**config.mk**
```make
export PLATFORM = asap7
export DESIGN_NAME = busca_instrucao
export DESIGN_NICKNAME = d
export VERILOG_FILES = /design/src/rtl/pem_pkg.sv /design/src/rtl/mem_programa.sv /design/src/rtl/busca_instrucao.sv
export SDC_FILE = /design/constraint.sdc
export NUM_CORES = 1
export LEC_CHECK = 0
export ABC_CLOCK_PERIOD_IN_PS = 240
export BUFFER_PORTS_ARGS = -buffer_cell BUFx4_ASAP7_75t_R
export CAP_MARGIN = 5
export CELL_PAD_IN_SITES_DETAIL_PLACEMENT = 1
export CELL_PAD_IN_SITES_GLOBAL_PLACEMENT = 1
export CORE_UTILIZATION = 50
export CORNER = BC
export CTS_CLUSTER_SIZE = 16
export DETAILED_ROUTE_END_ITERATION = 10
export GPL_ROUTABILITY_DRIVEN = 1
export MAX_ROUTING_LAYER = M5
export PLACE_DENSITY_LB_ADDON = 0.1
export SLEW_MARGIN = 30
export SYNTH_ARGS = -nofsm -noshare
export SYNTH_HDL_FRONTEND = slang
export SYNTH_SLANG_ARGS = --single-unit
export TNS_END_PERCENT = 50
```
**constraint.sdc**
```tcl
# times in ps, capacitances in fF
create_clock -name Clock -period 240 [get_ports Clock]
set_input_delay 12 -clock Clock [delete_from_list [all_inputs] [get_ports Clock]]
set_output_delay 12 -clock Clock [all_outputs]
set_load 10 [all_outputs]
```
**src/rtl/pem_pkg.sv**
```systemverilog
// Shared definitions for the instruction-fetch stage and the ULA.
// Holds the address/data widths, the opcode constants, the 2-bit fetch
// state encoding and a small opcode-classification helper.
package pem_pkg;

    localparam int ADDR_W = 4;
    localparam int DATA_W = 8;

    localparam logic [3:0] OP_NOP  = 4'h0;
    localparam logic [3:0] OP_LDA  = 4'h1;
    localparam logic [3:0] OP_ADD  = 4'h2;
    localparam logic [3:0] OP_JMP  = 4'hE;
    localparam logic [3:0] OP_HALT = 4'hF;

    typedef enum logic [1:0] {
        ST_IDLE   = 2'd0,
        ST_FETCH  = 2'd1,
        ST_EXEC   = 2'd2,
        ST_HALTED = 2'd3
    } state_t;

    // JMP and HALT are consumed by the fetch unit; everything else goes to the ULA.
    function automatic logic is_issued(input logic [3:0] op);
        return (op != OP_JMP) && (op != OP_HALT);
    endfunction

endpackage

```
**src/rtl/mem_programa.sv**
```systemverilog
// 16x8 program memory: one synchronous write port, one synchronous read port.
// Ports:
//   clk      in   clock, rising edge
//   rst      in   synchronous active-high reset (clears only the read register)
//   wr_en    in   write strobe
//   wr_addr  in   write address
//   wr_data  in   write data
//   rd_en    in   read strobe; rd_data updates only when high
//   rd_addr  in   read address
//   rd_data  out  registered read data (the fetched instruction)
module mem_programa
    import pem_pkg::*;
(
    input  logic              clk,
    input  logic              rst,
    input  logic              wr_en,
    input  logic [ADDR_W-1:0] wr_addr,
    input  logic [DATA_W-1:0] wr_data,
    input  logic              rd_en,
    input  logic [ADDR_W-1:0] rd_addr,
    output logic [DATA_W-1:0] rd_data
);

    logic [DATA_W-1:0] mem [0:(1<<ADDR_W)-1];

    // Storage is never reset; contents survive a Reset of the fetch stage.
    always_ff @(posedge clk) begin
        if (wr_en) begin
            mem[wr_addr] <= wr_data;
        end
    end

    always_ff @(posedge clk) begin
        if (rst) begin
            rd_data <= '0;
        end else if (rd_en) begin
            rd_data <= mem[rd_addr];
        end
    end

endmodule

```
**src/rtl/busca_instrucao.sv**
```systemverilog
// Instruction fetch/sequencer stage feeding the ULA.
// Steps a 4-bit program counter through mem_programa, consumes JMP/HALT
// locally and issues every other instruction on barramentoDados with a
// one-cycle active-low RegEnable strobe (one instruction per 2 cycles).
// Ports:
//   Clock            in   system clock, rising edge
//   Reset            in   synchronous active-high reset
//   step, step_mode  in   single-step control (only with BUSCA_STEP_EN defined)
//   start            in   start from pc=0 (honoured in IDLE/HALTED)
//   prog_we          in   program write strobe (honoured in IDLE/HALTED)
//   prog_addr        in   program write address
//   prog_data        in   program write data
//   barramentoDados  out  last issued instruction
//   RegEnable        out  active-low issue strobe, one cycle per issue
//   pc               out  program counter
//   running          out  high in FETCH/EXEC
//   halted           out  high in HALTED
// Optional feature macro: BUSCA_STEP_EN (adds step/step_mode; with
// step_mode=1 FETCH waits for step=1).
module busca_instrucao
    import pem_pkg::*;
(
    input  logic              Clock,
    input  logic              Reset,
`ifdef BUSCA_STEP_EN
    input  logic              step,
    input  logic              step_mode,
`endif
    input  logic              start,
    input  logic              prog_we,
    input  logic [ADDR_W-1:0] prog_addr,
    input  logic [DATA_W-1:0] prog_data,
    output logic [DATA_W-1:0] barramentoDados,
    output logic              RegEnable,
    output logic [ADDR_W-1:0] pc,
    output logic              running,
    output logic              halted
);

    state_t            state;
    logic [DATA_W-1:0] instr_q;
    logic              fetch_go;
    logic              mem_wr;
    logic              mem_rd;
    logic              loadable;

`ifdef BUSCA_STEP_EN
    assign fetch_go = ~step_mode | step;
`else
    assign fetch_go = 1'b1;
`endif

    assign loadable = (state == ST_IDLE) || (state == ST_HALTED);
    // Reset also blocks a coincident program write.
    assign mem_wr   = prog_we & loadable & ~Reset;
    assign mem_rd   = (state == ST_FETCH) & fetch_go;

    mem_programa u_mem (
        .clk     (Clock),
        .rst     (Reset),
        .wr_en   (mem_wr),
        .wr_addr (prog_addr),
        .wr_data (prog_data),
        .rd_en   (mem_rd),
        .rd_addr (pc),
        .rd_data (instr_q)
    );

    always_ff @(posedge Clock) begin
        if (Reset) begin
            state           <= ST_IDLE;
            pc              <= '0;
            barramentoDados <= '0;
            RegEnable       <= 1'b1;
            running         <= 1'b0;
            halted          <= 1'b0;
        end else begin
            // Strobe defaults high so an issue pulse lasts exactly one cycle.
            RegEnable <= 1'b1;
            case (state)
                ST_IDLE, ST_HALTED: begin
                    if (start) begin
                        pc      <= '0;
                        state   <= ST_FETCH;
                        running <= 1'b1;
                        halted  <= 1'b0;
                    end
                end
                ST_FETCH: begin
                    if (fetch_go) begin
                        state <= ST_EXEC;
                    end
                end
                ST_EXEC: begin
                    if (instr_q[7:4] == OP_HALT) begin
                        state   <= ST_HALTED;
                        running <= 1'b0;
                        halted  <= 1'b1;
                    end else if (instr_q[7:4] == OP_JMP) begin
                        pc    <= instr_q[3:0];
                        state <= ST_FETCH;
                    end else if (is_issued(instr_q[7:4])) begin
                        barramentoDados <= instr_q;
                        RegEnable       <= 1'b0;
                        pc              <= pc + 4'd1;
                        state           <= ST_FETCH;
                    end
                end
                default: begin
                    state <= ST_IDLE;
                end
            endcase
        end
    end

endmodule

```
==> results.cfg, run 1 <==
[outcome]
outcome = completed

[sta]
setup_tns_ps = 0
setup_viol = 0
rsz0062_at_grt = no
max_slew_margin = 0.745
slew_violations = 0
skew_ps = 4.38
finalHoldViolCount = 0
finalCritPeriodShare = 0.945
post-route-min-period_ps = 227
max_freq_ghz = 4.41
worst_pin_slew_ps = 81.6

[logic_synthesis]
syn_inst = 790
synthAdderAreaFrac = 0.00126
synth-seq-cells = 153
synth_comb_area_leader = simple AND/OR/NAND/NOR gates
syn_nets = 806
synth_area_um2 = 104
yosys.cell_types.count = 35
ys_seq_area_frac = 0.428
synth_xor_area_frac = 0.00490
yosys.area_share.simple = 0.253
yosysWarnings = 1
avgSynthCellArea_um2 = 0.132
synth_compound_area_frac = 0.230

[detailed_routing]
vias = 6874
ant_nets = 0
dr.first_iter.drc_count = 178
routed_wirelength_um = 2260
drt_first_pass_iters = 4
drc = 0
viasPerCell = 7.30
wl_per_cell_um = 2.40

[die]
num_io_pins = 31
start_util = 0.507
dieArea_um2 = 270
coreArea_um2 = 206
die_w_um = 16.4
core.rowCount = 53
die_h_um = 16.4

[power_and_ir_drop]
p_per_area_nw_per_um2 = 29700
ir_drop_v = 0.00633
power_mw = 3.34
p_leak_nw = 69.4

[final_layout]
num_antenna_cells = 0
synthToLayoutAreaGrowth_pct = 8.26
nets = 839
drive_above_1_share = 0.261

[critical_path]
arrival_ps = 287
cp-start-kind = flop
cpMaxStageDelayCell = OR5x1
endpoint_kind = flop
crit_fanout = 16
setup.worst_path.class = flop to flop
cp.required_ps = 300
r2r_slack_ps = 13
path_cells = XOR2x1 -> OR5x1 -> NOR2x2 -> NOR2x1 -> AO21x1
max_stage_delay_ps = 64

[place]
port_buffers = 30
routabilityCongestion = 0.635
dp_hpwl_um = 1480

[cts]
htreeDepth = 4
clock_latency_ps = 63
cts-resized-gates = 0
clk_pin_slew_worst_paths_ps = 12
cts_root_buffer = BUFx4
clockBufferDepth = 2
cts_buffers = 17
clkSinkCount = 153
cts_tree = done

[grt]
grt_pass1_wl_um = 3470
grt_pass1_vias = 6566
grt_overflow = 0
grt_use_total = 0.136
grt_max_degree = 43

[run]
cap_violations = 0

[min_path]
hold_path.class = input pin to flop
per-stage QoR:
stage	setup slack [ps]	utilization	instance area (µm²)	instances	hold slack, ps
after detailed placement	9.28	0.512	105	881	30.6
after global routing	7.21	0.548	113	941	3.88
after floorplan	40.0	-	104	790	14.9
final	13.1	0.548	113	941	4.66
after CTS	15.6	0.548	113	941	1.12
after global placement	16.5	0.512	105	881	30.2
logic make-up (layout without fill, tap and decap cells):
kind of cell,Yosys count,in the layout
AOI/OAI and AO/OA,243,243
xor gates and xnor gates,3,3
buffers and inverters,106,151
DFF,153,153
and+or+nand+nor,284,284
adders and majority gates,1,1
cells in the final DEF, fill, tap and decap left out, types with 2 or more instances in the layout:
cell	instances
AND2x2	59
AND2x4	4
AND3x1	15
AND4x1	4
AND5x2	3
AO21x1	170
AO21x2	13
AO221x1	19
AO22x1	2
AOI21x1	2
AOI22x1	8
BUFx10	16
BUFx2	31
BUFx24	2
BUFx3	10
BUFx4	31
BUFx4f	2
BUFx6f	4
DFFHQNx1	152
INVx1	47
INVx3	5
INVx5	2
NAND2x1	25
NOR2x1	144
NOR2x2	2
NOR3x2	2
OA211x2	22
OA21x2	4
OAI21x1	2
OR2x2	2
OR3x1	21
area by class of cell:
cell class                      count  area, µm²
Tap cell                          106       3.09
Clock buffer                       23       4.62
Clock inverter                      8      0.685
Sequential cell                   153       44.6
Multi-Input combinational cell    531       51.0
Inverter                           47       2.06
Fill cell                        1396       92.8
Timing Repair Buffer               73       6.63
what timing repair did:
action,CTS,global route
setup endpoints to repair,0,0
setup buffers,0,0
hold buffers,29,0
endpoints found under the hold margin,138,0
worst max-delay path: cells and delay by family, from the launching register on:
family | cells | cell delay, ps
flip-flops | 1 | 56
XOR/XNOR | 1 | 24
AND/OR/NAND/NOR | 3 | 121
AO/OA/AOI/OAI | 1 | 19
synth_stat cells:
| cell type | count | area (µm²) |
|---|---|---|
| AO21x1 | 170 | 14.9 |
| DFFHQNx1 | 153 | 44.6 |
| NOR2x1 | 144 | 12.6 |
| AND2x2 | 59 | 5.16 |
| INVx1 | 47 | 2.06 |
| BUFx2 | 32 | 2.33 |
| NAND2x1 | 25 | 2.19 |
| OA211x2 | 22 | 2.57 |
| OR3x1 | 21 | 1.84 |
| AO221x1 | 19 | 2.77 |
| AND3x1 | 15 | 1.31 |
| BUFx6f | 14 | 2.04 |
| AO21x2 | 13 | 1.33 |
| AOI22x1 | 8 | 1.17 |
| BUFx3 | 6 | 0.525 |
| BUFx12f | 5 | 1.31 |
| AND2x4 | 4 | 0.583 |
| AND4x1 | 4 | 0.408 |
| OA21x2 | 4 | 0.408 |
| AND5x2 | 3 | 0.875 |
| AO22x1 | 2 | 0.262 |
| AOI21x1 | 2 | 0.233 |
| BUFx4f | 2 | 0.233 |
| NOR2x2 | 2 | 0.292 |
| NOR3x2 | 2 | 0.583 |
| OAI21x1 | 2 | 0.233 |
| OR2x2 | 2 | 0.175 |
| MAJx2 | 1 | 0.131 |
| NOR3x1 | 1 | 0.160 |
| OAI22x1 | 1 | 0.146 |
| OR4x1 | 1 | 0.102 |
| OR5x1 | 1 | 0.117 |
| XNOR2x1 | 1 | 0.175 |
| XNOR2x2 | 1 | 0.160 |
| XOR2x1 | 1 | 0.175 |
layer usage:
metal / up-vias / global-route usage / wire [µm]
M1: 2712 / - / -
M2: 3802 / 0.246 / 909
M3: 324 / 0.213 / 1110
M4: 36 / 0.0242 / 203
M5: 0 / 0.0233 / 38
M6: 0 / - / 0
M7: - / - / 0
power by group:
part	internal [mW]	switching, mW
clock	0.554	0.393
combinational	0.498	0.332
sequential	1.38	0.184
total	2.44	0.908
flip-flops by register name (all words and copies together), names as in the netlist:
name / count
barramentoDados: 8
u_mem.mem: 128
halted: 1
state: 2
u_mem.rd_data: 8
running: 1
RegEnable: 1
pc: 4
final timing paths:
check                                startpoint  depth (start not counted)         endpoint
worst max-delay path                   state[1]                          5  u_mem.mem[0][0]
worst min-delay path               prog_addr[1]                          4  u_mem.mem[1][7]
worst max register to register         state[1]                          5  u_mem.mem[0][0]
worst min register to register  u_mem.mem[1][7]                          1  u_mem.mem[1][7]
Power figures use the tool's default switching activity.
==> run 2: changes to the inputs <==
Settings changed: ABC_CLOCK_PERIOD_IN_PS 240 to 285, CORE_UTILIZATION 50 to 54.
Clock period 240 ps to 285 ps, I/O delays scaled along.
==> run 2 against run 1 <==
  * Design area increased by 0.67%
  * Power decreased by 12%
  * Global-route usage rose by 1.6 points
  * Hold slack got worse by 0.79 ps
  * Sequential share of layout area is 0.26 points lower
  * Die area down 6.5%
  * Critical path type unchanged
  * Highest routed layer unchanged
==> results.cfg, run 2 (synthesis results as in run 1) <==
[sta]
post-route-min-period_ps = 241
max_slew_margin = 0.663
max_freq_ghz = 4.15
finalHoldViolCount = 0
rsz0062_at_grt = no
skew_ps = 4.52
setup_tns_ps = 0
worst_pin_slew_ps = 108
slew_violations = 0
setup_viol = 0
layout_setup_ws_ps = 44.3
finalCritPeriodShare = 0.844

[final_layout]
final_common_cell = AO21x1
layout_common_cells = 170 x AO21x1, 152 x DFFHQNx1, 144 x NOR2x1
largest-register = u_mem.mem
nets = 838
num_antenna_cells = 0
drive_above_1_share = 0.261
fin_util = 0.596
reg_top3 = u_mem.mem x128, barramentoDados x8, u_mem.rd_data x8
largest_reg_flops = 128
synthToLayoutAreaGrowth_pct = 8.99

[detailed_routing]
dr.first_iter.drc_count = 249
ant_nets = 0
drt_first_pass_iters = 4
viasPerCell = 7.40
wl_per_cell_um = 2.50
drc = 0
wl_m3_um = 1160
routed_wirelength_um = 2350
wirelength_m2_um = 949
route.m4.wl_um = 191
vias = 6937

[die]
dieArea_um2 = 252
start_util = 0.547
coreArea_um2 = 190
die_h_um = 15.9
num_io_pins = 31
die_w_um = 15.9
core.rowCount = 51

[grt]
grt_overflow = 0
grt_pass1_wl_um = 3590
grt_use_total = 0.152
grt_pass1_vias = 6629
grt_max_degree = 40

[cts]
cts_root_buffer = BUFx4
clock_latency_ps = 64
htreeDepth = 4
cts_setup_buffers = 0
clk_pin_slew_worst_paths_ps = 13
cts_buffers = 17
clkSinkCount = 153
clockBufferDepth = 2
cts_tree = done

[min_path]
holdPathEnd = u_mem.mem[1][2]
hp-start = prog_data[2]
hold_depth = 4
hold_path.class = input pin to flop

[critical_path]
r2r_slack_ps = 44
cp.required_ps = 339
cpMaxStageDelayCell = DFFHQNx2
r2r-start = pc[0]
path_cells = INVx1 -> BUFx3 -> AO21x1 -> AOI22x1 -> AND4x1 -> OR3x1
cp-start-kind = flop
max_stage_delay_ps = 71
arrival_ps = 295
endpoint_kind = flop
setup.worst_path.class = flop to flop
worstRegToRegCells = 6
crit_fanout = 39
rr_endpoint = u_mem.rd_data[2]

[place]
routabilityCongestion = 0.623
dp_slack_ps = 50.7
port_buffers = 30
dp_hpwl_um = 1440

[run]
cap_violations = 0

[power_and_ir_drop]
p_per_area_nw_per_um2 = 26000
ir_drop_v = 0.00591
p_leak_nw = 69.8

[outcome]
outcome = completed
-- run 2: changes by cell type in the layout (fill, tap and decap cells not counted), moves of 2 or more --
cell and change:
BUFx2 +4, BUFx3 -4, BUFx6f -3, BUFx24 +2
INVx3 -2, INVx5 +2
-- run 2: where the power goes --
group | switching [mW] | internal [mW] | leakage, nW
combinational | 0.279 | 0.419 | 41.2
clock | 0.351 | 0.577 | 6.00
sequential | 0.159 | 1.16 | 22.6
-- run 2: final cells by class --
class / count / area, µm²
inverter: 47 / 2.06
timing repair buffer: 72 / 6.28
fill: 1340 / 76.9
clock inverter: 8 / 0.948
sequential: 153 / 44.6
clock buffer: 24 / 5.58
multi-input combinational: 531 / 51.0
tap: 102 / 2.97
-- run 2: how the worst max path moves through the flow --
stage,depth (start not counted),slack (ps),endpoint,startpoint
floorplan,7,85,u_mem.rd_data[6],pc[0]
global placement,5,56,u_mem.mem[7][6],state[0]
detailed placement,5,51,u_mem.mem[0][5],state[0]
CTS,5,52,u_mem.mem[15][6],state[1]
global route,6,43,u_mem.rd_data[2],pc[0]
finish,6,44,u_mem.rd_data[2],pc[0]
-- run 2: worst max-delay path, delay by kind of cell, from the launching register on --
family	cells	cell delay, ps
flip-flops	1	71
buffers and inverters	2	48
AO/OA/AOI/OAI	2	45
AND/OR/NAND/NOR	2	39
-- run 2: metal layers --
layer	vias to the layer above	part of all wire	track usage
M2	3875	0.40	0.272
M4	46	0.081	0.0265
M1	2711	-	-
M7	-	0	-
M6	0	0	-
M3	305	0.49	0.242
M5	0	0.020	0.0250
-- run 2: per-stage QoR --
step | hold slack, ps | cells | power (mW) | instance area, µm²
after floorplan | 17.2 | 790 | 1.95 | 104
after global placement | 32.7 | 870 | 2.01 | 104
after detailed placement | 33.0 | 870 | 2.03 | 104
after CTS | 0.561 | 936 | 2.95 | 113
after global routing | 1.26 | 937 | 3.02 | 113
final | 3.88 | 937 | 2.95 | 113
-- run 2: repair_timing --
item                                   4_1_cts  5_1_grt
gates resized for setup                      0        0
endpoints found under the hold margin      138        2
hold buffers                                34        1
==> run 3: changes to the inputs <==
Settings changed: ABC_CLOCK_PERIOD_IN_PS 285 to 208, CORE_UTILIZATION 54 to 45.
Clock period 285 ps to 208 ps, I/O delays scaled along.
==> run 3 against run 2 <==
  * Non-clock buffer count increased by 8
  * Utilization decreased by 9.3 points
  * Power increased by 37%
  * Clock-buffer cell count increased by 2
  * Final cell count increased by 1.9%
  * Sequential power increased by 37%
  * Design area increased by 1.7%
  * Clock power increased by 39%
  * Setup slack got worse by 35 ps
  * Critical endpoint is now u_mem.mem[2][5]
  * Sequential share of layout area decreased by 0.67 points
==> results.cfg, run 3 (synthesis results as in run 1) <==
[outcome]
outcome = completed

[min_path]
hp-start = prog_data[2]
hold_path.class = input pin to flop
hold_depth = 6
holdPathEnd = u_mem.mem[10][2]

[place]
dp_slack_ps = 9.33
routabilityCongestion = 0.599
port_buffers = 30
dp_hpwl_um = 1510
placed_cells = 895

[cts]
clock_latency_ps = 62
cts_buffers = 17
htreeDepth = 4
clkSinkCount = 153
cts_setup_buffers = 0
clk_pin_slew_worst_paths_ps = 12
clockBufferDepth = 2
cts_tree = done
cts_root_buffer = BUFx4

[die]
die_h_um = 17.2
core.rowCount = 56
num_io_pins = 31
start_util = 0.454
die_w_um = 17.2
dieArea_um2 = 296
coreArea_um2 = 229

[final_layout]
reg_top3 = u_mem.mem x128, barramentoDados x8, u_mem.rd_data x8
num_antenna_cells = 0
synthToLayoutAreaGrowth_pct = 10.9
final_common_cell = AO21x1
finalNonFillerCells = 955
fin_util = 0.503
nFillCells = 1498
largest-register = u_mem.mem
nets = 846
largest_reg_flops = 128
layout_common_cells = 170 x AO21x1, 152 x DFFHQNx1, 144 x NOR2x1
drive_above_1_share = 0.268

[power_and_ir_drop]
seqPwrFrac = 0.446
clkPwrFrac = 0.317
p_int_mw = 2.98
comb_power_share = 0.237
p_per_area_nw_per_um2 = 35100
p_switching_mw = 1.06
p_leak_nw = 72.2
ir_drop_v = 0.00863
swShare = 0.263

[grt]
grt_overflow = 0
grt_pass1_wl_um = 3510
grt_max_degree = 34
grt_use_total = 0.123
grt_pass1_vias = 6432

[sta]
finalCritPeriodShare = 0.956
post-route-min-period_ps = 199
max_freq_ghz = 5.03
skew_ps = 4.21
setup_tns_ps = 0
rsz0062_at_grt = no
max_slew_margin = 0.784
slew_violations = 0
layout_setup_ws_ps = 9.11
hold_slack_ps = 4.07
worst_pin_slew_ps = 69.0
setup_viol = 0
finalHoldViolCount = 0

[critical_path]
r2r_slack_ps = 9
crit_fanout = 16
max_stage_delay_ps = 48
cp-start-kind = flop
setup.worst_path.class = flop to flop
cpLargestDelayFamily = simple AND/OR/NAND/NOR gates
rr_endpoint = u_mem.mem[2][5]
endpoint_kind = flop
r2r-start = state[0]
cp.required_ps = 267
arrival_ps = 258
worstRegToRegCells = 6
path_cells = XOR2x1 -> OR5x1 -> BUFx6f -> NOR3x2 -> NOR2x1 -> AO21x2
cpMaxStageDelayCell = DFFHQNx1
cp_num_buf_inv = 1

[detailed_routing]
vias = 6833
drc = 0
dr.first_iter.drc_count = 174
viasPerCell = 7.15
routed_wirelength_um = 2260
drt_first_pass_iters = 6
wl_per_cell_um = 2.37
ant_nets = 0

[run]
cap_violations = 0
run 3: final cells by class:
cell class              instances  area (µm²)  share of cell area
inverters                      47        2.06              0.0178
repair buffers                 80        7.63              0.0660
multi-input cells             531        51.0               0.442
clock buffers                  26        5.82              0.0504
flip-flops and latches        153        44.6               0.387
well taps                     112        3.27              0.0283
clock inverters                 6        1.05             0.00909
run 3: how the worst max path moves through the flow:
stage,depth (start not counted),to,from
3_3_place_gp,6,u_mem.mem[2][5],state[0]
3_5_place_dp,6,u_mem.mem[2][5],state[0]
2_1_floorplan,7,u_mem.rd_data[6],pc[0]
5_1_grt,3,pc[0],pc[0]
4_1_cts,3,pc[0],pc[0]
6_report,6,u_mem.mem[2][5],state[0]
run 3: worst min-delay path: stages:
cell and delay, ps:
BUFx2 11, BUFx2 12, BUFx4 19, INVx1 7
NAND2x1 6, OA21x2 11
run 3: stage by stage:
stage,area (µm²),power (mW)
after detailed placement,107,2.78
after floorplan,104,2.67
after global placement,107,2.77
after CTS,115,4.07
after global routing,115,4.15
final,115,4.05
run 3: timing repair:
item	4_1_cts	5_1_grt
endpoints found under the setup margin	0	1
hold buffers	28	0
resized for setup	0	1
endpoints found under the hold margin	139	0
run 3: routing by layer:
| layer | track usage | wire length (µm) |
|---|---|---|
| M2 | 0.234 | 1030 |
| M3 | 0.187 | 1100 |
| M4 | 0.0154 | 100 |
| M5 | 0.0212 | 34 |
| M6 | - | 0 |
| M7 | - | 0 |
run 3: power by group through the flow:
stage	logic [mW]	registers, mW	clock network [mW]
detailed placement	0.942	1.84	0
global placement	0.930	1.84	0
finish	0.958	1.81	1.29
CTS	0.960	1.81	1.30
floorplan	0.854	1.82	0
global route	1.00	1.82	1.33
